File: config.mk
export PLATFORM = asap7
export DESIGN_NAME = ldst_request_queue_flat
export DESIGN_NICKNAME = d
export VERILOG_FILES = /design/src/rtl/ldst_request_queue_if.sv /design/src/rtl/ldst_request_queue.sv /design/src/flat_wrapper.sv
export SDC_FILE = /design/constraint.sdc
export NUM_CORES = 2
export LEC_CHECK = 0
export BUFFER_PORTS_ARGS = -buffer_cell BUFx3_ASAP7_75t_R
export CORE_MARGIN = 1
export CORE_UTILIZATION = 55
export CORNER = BC
export CTS_BUF_LIST = BUFx8_ASAP7_75t_R BUFx16f_ASAP7_75t_R
export CTS_CLUSTER_SIZE = 16
export DETAILED_ROUTE_END_ITERATION = 8
export PLACE_DENSITY = 0.71
export SETUP_SLACK_MARGIN = 50.0
export SLEW_MARGIN = 40
export SYNTH_ARGS = -nofsm -noshare
export SYNTH_HDL_FRONTEND = slang
export SYNTH_SLANG_ARGS = --single-unit
export TNS_END_PERCENT = 30
File: constraint.sdc
# times in ps, capacitances in fF
create_clock -name clk -period 580 [get_ports clk]
set_input_delay 145 -clock clk [delete_from_list [all_inputs] [get_ports clk]]
set_output_delay 145 -clock clk [all_outputs]
set_load 2 [all_outputs]
File: src/rtl/ldst_request_queue_if.sv
// Signal bundle between the load/store queue, the EX/MEM pipeline, the memory
// system and MEM/WB. The slave modport is the queue's view.
interface ldst_request_queue_if #(
  parameter int ID_W   = 4,
  parameter int DEST_W = 5
);
  logic              req_valid;
  logic              req_rw;
  logic [31:0]       req_addr;
  logic [31:0]       req_wdata;
  logic [DEST_W-1:0] req_dest;
  logic              req_ready;

  logic [31:0]       mem_addr_out;
  logic [31:0]       mem_data_out;
  logic              mem_rw_out;
  logic [ID_W-1:0]   mem_id_out;
  logic              mem_valid_out;
  logic              mem_stall_in;
  logic [31:0]       mem_data_in;
  logic [ID_W-1:0]   mem_id_in;
  logic              mem_ready_in;

  logic              wb_valid;
  logic              wb_rw;
  logic [31:0]       wb_data;
  logic [DEST_W-1:0] wb_dest;
  logic              err_out;

  modport master (
    output req_valid, req_rw, req_addr, req_wdata, req_dest,
    input  req_ready,
    input  mem_addr_out, mem_data_out, mem_rw_out, mem_id_out, mem_valid_out,
    output mem_stall_in, mem_data_in, mem_id_in, mem_ready_in,
    input  wb_valid, wb_rw, wb_data, wb_dest, err_out
  );

  modport slave (
    input  req_valid, req_rw, req_addr, req_wdata, req_dest,
    output req_ready,
    output mem_addr_out, mem_data_out, mem_rw_out, mem_id_out, mem_valid_out,
    input  mem_stall_in, mem_data_in, mem_id_in, mem_ready_in,
    output wb_valid, wb_rw, wb_data, wb_dest, err_out
  );
endinterface

File: src/rtl/ldst_request_queue.sv
// Load/store request queue: in-order allocate and issue, out-of-order response
// collection by slot id, in-order retire to MEM/WB.
module ldst_request_queue #(
  parameter int DEPTH  = 16,
  parameter int ID_W   = 4,
  parameter int DEST_W = 5
) (
  input logic                clk,
  input logic                rst_n,
  ldst_request_queue_if.slave bus
);

  typedef enum logic [1:0] {
    ST_FREE    = 2'd0,
    ST_PENDING = 2'd1,
    ST_ISSUED  = 2'd2,
    ST_DONE    = 2'd3
  } entry_state_e;

  localparam logic [ID_W:0] FULL_COUNT = (ID_W+1)'(DEPTH);

  entry_state_e      state_r [DEPTH];
  logic              rw_r    [DEPTH];
  logic [31:0]       addr_r  [DEPTH];
  logic [31:0]       wdata_r [DEPTH];
  logic [31:0]       rdata_r [DEPTH];
  logic [DEST_W-1:0] dest_r  [DEPTH];

  logic [ID_W-1:0]   tail_r;
  logic [ID_W-1:0]   iss_r;
  logic [ID_W-1:0]   head_r;
  logic [ID_W:0]     count_r;

  logic              ready_s;
  logic              alloc_s;
  logic              issue_s;
  logic              resp_hit_s;
  logic              resp_err_s;
  logic              retire_s;

  // The four strobes touch entries in four distinct states, so they never collide.
  always_comb begin
    ready_s    = 1'b0;
    alloc_s    = 1'b0;
    issue_s    = 1'b0;
    resp_hit_s = 1'b0;
    resp_err_s = 1'b0;
    retire_s   = 1'b0;
    ready_s    = (count_r < FULL_COUNT);
    alloc_s    = bus.req_valid && ready_s;
    issue_s    = (state_r[iss_r] == ST_PENDING) && !bus.mem_stall_in;
    retire_s   = (state_r[head_r] == ST_DONE);
    if (bus.mem_ready_in) begin
      if (state_r[bus.mem_id_in] == ST_ISSUED) begin
        resp_hit_s = 1'b1;
      end else begin
        resp_err_s = 1'b1;
      end
    end else begin
      resp_hit_s = 1'b0;
      resp_err_s = 1'b0;
    end
  end

  assign bus.req_ready     = ready_s;
  assign bus.mem_addr_out  = addr_r[iss_r];
  assign bus.mem_data_out  = wdata_r[iss_r];
  assign bus.mem_rw_out    = rw_r[iss_r];
  assign bus.mem_id_out    = iss_r;
  assign bus.mem_valid_out = (state_r[iss_r] == ST_PENDING);

  // Entry storage, entry lifecycle, pointers and occupancy count.
  always_ff @(posedge clk or negedge rst_n) begin
    if (!rst_n) begin
      for (int i = 0; i < DEPTH; i++) begin
        state_r[i] <= ST_FREE;
        rw_r[i]    <= 1'b0;
        addr_r[i]  <= 32'd0;
        wdata_r[i] <= 32'd0;
        rdata_r[i] <= 32'd0;
        dest_r[i]  <= '0;
      end
      tail_r  <= '0;
      iss_r   <= '0;
      head_r  <= '0;
      count_r <= '0;
    end else begin
      if (alloc_s) begin
        state_r[tail_r] <= ST_PENDING;
        rw_r[tail_r]    <= bus.req_rw;
        addr_r[tail_r]  <= bus.req_addr;
        wdata_r[tail_r] <= bus.req_wdata;
        dest_r[tail_r]  <= bus.req_dest;
        rdata_r[tail_r] <= 32'd0;
        tail_r          <= tail_r + ID_W'(1);
      end
      if (issue_s) begin
        state_r[iss_r] <= ST_ISSUED;
        iss_r          <= iss_r + ID_W'(1);
      end
      // Store responses complete the entry but their data is discarded.
      if (resp_hit_s) begin
        state_r[bus.mem_id_in] <= ST_DONE;
        rdata_r[bus.mem_id_in] <= rw_r[bus.mem_id_in] ? 32'd0 : bus.mem_data_in;
      end
      if (retire_s) begin
        state_r[head_r] <= ST_FREE;
        head_r          <= head_r + ID_W'(1);
      end
      case ({alloc_s, retire_s})
        2'b10:   count_r <= count_r + (ID_W+1)'(1);
        2'b01:   count_r <= count_r - (ID_W+1)'(1);
        default: count_r <= count_r;
      endcase
    end
  end

  // Registered retire pulse; wb fields hold their last value between pulses.
  always_ff @(posedge clk or negedge rst_n) begin
    if (!rst_n) begin
      bus.wb_valid <= 1'b0;
      bus.wb_rw    <= 1'b0;
      bus.wb_data  <= 32'd0;
      bus.wb_dest  <= '0;
    end else begin
      bus.wb_valid <= retire_s;
      if (retire_s) begin
        bus.wb_rw   <= rw_r[head_r];
        bus.wb_data <= rdata_r[head_r];
        bus.wb_dest <= dest_r[head_r];
      end
    end
  end

  // Sticky flag for responses that name an entry not awaiting one.
  always_ff @(posedge clk or negedge rst_n) begin
    if (!rst_n) begin
      bus.err_out <= 1'b0;
    end else if (resp_err_s) begin
      bus.err_out <= 1'b1;
    end
  end

endmodule

File: src/flat_wrapper.sv
// flat-port wrapper written by rule: the top's interface ports become plain ports
module ldst_request_queue_flat 
#(
  parameter int DEPTH  = 16,
  parameter int ID_W   = 4,
  parameter int DEST_W = 5
)
  (clk, rst_n, bus_req_valid, bus_req_rw, bus_req_addr, bus_req_wdata, bus_req_dest, bus_req_ready, bus_mem_addr_out, bus_mem_data_out, bus_mem_rw_out, bus_mem_id_out, bus_mem_valid_out, bus_mem_stall_in, bus_mem_data_in, bus_mem_id_in, bus_mem_ready_in, bus_wb_valid, bus_wb_rw, bus_wb_data, bus_wb_dest, bus_err_out);
  ldst_request_queue_if #(.ID_W(ID_W), .DEST_W(DEST_W)) bus_i ();
  input logic clk;
  input logic rst_n;
  input wire logic [$bits(bus_i.req_valid)-1:0] bus_req_valid;
  input wire logic [$bits(bus_i.req_rw)-1:0] bus_req_rw;
  input wire logic [$bits(bus_i.req_addr)-1:0] bus_req_addr;
  input wire logic [$bits(bus_i.req_wdata)-1:0] bus_req_wdata;
  input wire logic [$bits(bus_i.req_dest)-1:0] bus_req_dest;
  output wire logic [$bits(bus_i.req_ready)-1:0] bus_req_ready;
  output wire logic [$bits(bus_i.mem_addr_out)-1:0] bus_mem_addr_out;
  output wire logic [$bits(bus_i.mem_data_out)-1:0] bus_mem_data_out;
  output wire logic [$bits(bus_i.mem_rw_out)-1:0] bus_mem_rw_out;
  output wire logic [$bits(bus_i.mem_id_out)-1:0] bus_mem_id_out;
  output wire logic [$bits(bus_i.mem_valid_out)-1:0] bus_mem_valid_out;
  input wire logic [$bits(bus_i.mem_stall_in)-1:0] bus_mem_stall_in;
  input wire logic [$bits(bus_i.mem_data_in)-1:0] bus_mem_data_in;
  input wire logic [$bits(bus_i.mem_id_in)-1:0] bus_mem_id_in;
  input wire logic [$bits(bus_i.mem_ready_in)-1:0] bus_mem_ready_in;
  output wire logic [$bits(bus_i.wb_valid)-1:0] bus_wb_valid;
  output wire logic [$bits(bus_i.wb_rw)-1:0] bus_wb_rw;
  output wire logic [$bits(bus_i.wb_data)-1:0] bus_wb_data;
  output wire logic [$bits(bus_i.wb_dest)-1:0] bus_wb_dest;
  output wire logic [$bits(bus_i.err_out)-1:0] bus_err_out;
  assign bus_i.req_valid = bus_req_valid;
  assign bus_i.req_rw = bus_req_rw;
  assign bus_i.req_addr = bus_req_addr;
  assign bus_i.req_wdata = bus_req_wdata;
  assign bus_i.req_dest = bus_req_dest;
  assign bus_req_ready = bus_i.req_ready;
  assign bus_mem_addr_out = bus_i.mem_addr_out;
  assign bus_mem_data_out = bus_i.mem_data_out;
  assign bus_mem_rw_out = bus_i.mem_rw_out;
  assign bus_mem_id_out = bus_i.mem_id_out;
  assign bus_mem_valid_out = bus_i.mem_valid_out;
  assign bus_i.mem_stall_in = bus_mem_stall_in;
  assign bus_i.mem_data_in = bus_mem_data_in;
  assign bus_i.mem_id_in = bus_mem_id_in;
  assign bus_i.mem_ready_in = bus_mem_ready_in;
  assign bus_wb_valid = bus_i.wb_valid;
  assign bus_wb_rw = bus_i.wb_rw;
  assign bus_wb_data = bus_i.wb_data;
  assign bus_wb_dest = bus_i.wb_dest;
  assign bus_err_out = bus_i.err_out;
  ldst_request_queue #(.DEPTH(DEPTH), .ID_W(ID_W), .DEST_W(DEST_W)) u_core (.clk(clk), .rst_n(rst_n), .bus(bus_i));
endmodule
==> summary.md <==
| Metric | Value |
|---|---|
| Worst Skew | `11.4 ps` |
| Reg2reg path depth | `9` |
| Register area share after synthesis | `47.9%` |
| Crit. Startpoint | `u_core.bus.mem_id_out[1]` |
| Ys Warns | `1` |
| WHS | `47.9 ps` |
| Non-Filler Instances | `11,554` |
| Grt ovf | `0` |
| Synthesis-to-finish area growth | `8.03%` |
| Drt pass-1 iters | `5` |
| Row count | `184` |
| PortBufs | `221` |
| Worst r2r src | `u_core.head_r[1]` |
| Hold_buf cts | `0` |
| Longest Clk Path Bufs | `3` |
| Synth Cell Area | `1360 sq um` |
| Period utilization | `90.7%` |
| Critical path class | `reg2out` |
| Worst-Skew Late Latency | `85 ps` |
| CTS tree | `done` |
| ANT cells | `0` |
| Final slew viol count | `0` |
| Final Util | `59.6%` |
| Reg-to-reg endpoint | `u_core.bus.wb_data[4]` |
| Critical path depth | `7` |
| Initial Util | `55.1%` |
| Placed insts | `11,403` |
| M4 wire len | `5.78 mm` |
| DIE AREA | `2680 sq um` |
| Routed Antenna Nets | `0` |
| Clock sink total | `1,721` |
| M2 WL | `11.5 mm` |
| Critical Path Sink Type | `output pin` |
| CP Launch Type | `flop` |
| Crit path DAT | `381 ps` |
| Clk root buf | `BUFx16f` |
| Boundary Pins | `222` |
| CTS Buf Count | `117` |
| Drt drc | `0` |
| Worst Tran Pin Value | `220 ps` |
| Pin count of the biggest net entering global routing | `167` |
| Fin crit period | `526 ps` |
| Design area | `1470 sq um` |
| Post-synth ARST share | `100%` |
| Post-synth top flop | `DFFASRHQNx1` |
| Fillers | `12,756` |
| Multi-input logic area | `596 sq um` |
| Register area | `652 sq um` |
| # setup viols final | `0` |
| Critical-path top delay cell | `DFFASRHQNx1` |
| Req. time, crit path | `435 ps` |
| Setup ws final | `54.1 ps` |
| Share of layout cells above drive strength 1 | `21.1%` |
| Max Cap Violations | `0` |
| Leak Pwr | `810 nW` |
| Fmax | `1.90 GHz` |
| Gp weighted congestion | `0.598` |
| Setup TNS | `0 ps` |
| M3 wire len | `18.4 mm` |
| Vias | `100,789` |
| Core ar. | `2470 sq um` |
| Synth Area per Inst | `0.140 sq um` |
| Nets@finish | `11,200` |
| Largest stage delay, worst path | `58 ps` |
| Die W | `51.8 um` |
| Cells after Synth | `9,713` |
| Die Y | `51.8 um` |
| DR vias/cell | `8.72` |
| Placement Setup Slack | `108 ps` |
| Clk slew on worst S/H paths | `11 ps` |
| Critical Path End | `bus_mem_data_out[11]` |
| Pwr dens | `11,800 nW/um^2` |
| Seq cells post-synth | `1,721` |
| Outcome | `complete, no violations` |
| Worst R2R Setup Slack | `128 ps` |
| Starting DRT DRC Count | `2,988` |
| Vias in the first global route | `87,509` |
| Type of the worst min-delay path | `reg2reg` |
| Avg WL per Cell | `3.16 um` |
| Kind of cell adding the most delay to the critical path | `compound AO/OA/AOI/OAI gates` |
| Hold_sp | `u_core.wdata_r[14]` |
| Hold Violations, Final | `0` |
| DRT Wirelength | `36.5 mm` |
| Post-synthesis cell type count | `39` |
| Peak VDD IR | `7.17 mV` |
| Most used cell along the critical path | `BUFx6f` |
| Total track usage | `15.9%` |
| CP Buf/Inv Count | `3` |
| Unrepaired setup endpoints after global routing | `yes` |
| Slew HR | `31.2%` |
| Tot Pwr | `17.4 mW` |
| DP HPWL | `21.0 mm` |
| H-Tree Depth | `3` |
| Global-route wire length before repair | `53.4 mm` |
| DP Area | `1420 sq um` |
| CP Cell Sequence | `BUFx6f > BUFx6f > OA211x2 > OR3x1 > AND3x1 > AO21x1 > BUFx3` |
| Crit-path max FO | `90` |
-- per-layer routing --
layer | GRT usage [%] | share of wire [%] | vias to the layer above
M3 | 33.6 | 50 | 9420
M1 | - | - | 33685
M7 | 0.0103 | 0.049 | -
M6 | 0 | 0.019 | 10
M2 | 38.3 | 31 | 57006
M4 | 3.64 | 16 | 652
M5 | 2.53 | 2.3 | 16
-- cell usage after synthesis (all sizes together) (7+ instances only) --
master	count	area (sq um)
AO21	1390	122
OR3	351	30.7
OA21	552	56.3
NOR3	8	1.28
AND2	170	15.1
AOI21	516	60.2
BUF	960	75.1
OA33	9	1.31
NAND2	879	78.6
OR4	7	0.714
DFFASRHQN	1721	652
NAND3	9	1.44
AOI22	17	2.48
AOI211	7	1.22
NOR2	646	56.7
OA22	96	14.0
AND4	7	0.714
XNOR2	10	1.60
OA211	820	95.6
AND3	593	51.9
INV	921	40.3
-- what timing repair did --
| action | CTS | global route |
|---|---|---|
| pin swaps | 0 | 7 |
| gates resized for setup | 1 | 0 |
| endpoints found under the setup margin | 18 | 22 |
| setup buffers | 2 | 0 |
-- kinds of logic after synthesis --
| logic type | Yosys count | share of synthesized area [%] |
|---|---|---|
| DFF | 1721 | 47.9 |
| other | 1 | 0.00321 |
| xor gates and xnor gates | 10 | 0.118 |
| buffers and inverters | 1881 | 8.47 |
| AOI/OAI and AO/OA | 3419 | 26.0 |
| and+or+nand+nor | 2679 | 17.5 |
| adders and majority gates | 2 | 0.0300 |
-- worst register-to-register path: cells and delay by family, from the launching register on --
family          cells  stage delay, ps
compound gates      2              44
buf+inv             3             199
flops               1              45
simple gates        4             148
-- how the worst min path moves through the flow --
stage / to / slack (ps) / cells past startpoint
floorplan: u_core.addr_r[288] / 46 / 2
global placement: u_core.addr_r[60] / 47 / 2
detailed placement: u_core.bus.err_out / 47 / 2
CTS: u_core.bus.err_out / 48 / 2
global route: u_core.addr_r[131] / 49 / 2
finish: u_core.wdata_r[14] / 48 / 2
-- power by group --
group	switching (mW)	total [mW]	internal [mW]
logic	4.40	8.57	4.17
registers	0.540	5.27	4.73
clock network	1.64	3.53	1.89
-- state kept, by name, summed over array words and instances (netlist names), 5 cells and up --
signal              flops
u_core.addr_r         512
u_core.rdata_r        512
u_core.wdata_r        512
u_core.dest_r          80
u_core.bus.wb_data     32
u_core.state_r         32
u_core.rw_r            16
u_core.bus.wb_dest      5
u_core.count_r          5
-- layout by cell type, fill, tap and decap left out, types with 6 or more instances in the layout --
| cell | instances |
|---|---|
| AND2x2 | 156 |
| BUFx3 | 378 |
| DFFASRHQNx1 | 1721 |
| OA21x2 | 552 |
| AOI21x1 | 516 |
| AOI22x1 | 17 |
| AOI211x1 | 7 |
| AND3x1 | 590 |
| AND4x1 | 7 |
| OR4x1 | 6 |
| OA211x2 | 820 |
| OA22x2 | 96 |
| INVx1 | 915 |
| AO21x1 | 1390 |
| XNOR2x2 | 10 |
| OR3x1 | 346 |
| NAND3x1 | 9 |
| BUFx6f | 87 |
| NOR2x2 | 6 |
| NAND2x2 | 34 |
| OA33x2 | 9 |
| NOR3x1 | 8 |
| TIEHIx1 | 1721 |
| NOR2x1 | 640 |
| NAND2x1 | 845 |
| BUFx16f | 142 |
| AND2x4 | 14 |
-- final cells by class --
class / count / share of cell area (%)
Clock buffer: 119 / 2.59
Clock inverter: 6 / 0.0802
Inverter: 921 / 2.75
Multi-Input combinational cell: 6110 / 40.5
Sequential cell: 1721 / 44.3
Tap cell: 461 / 0.913
Tie cell: 1721 / 5.11
Timing Repair Buffer: 495 / 3.74
No activity file was read; power rests on OpenSTA's default activity.
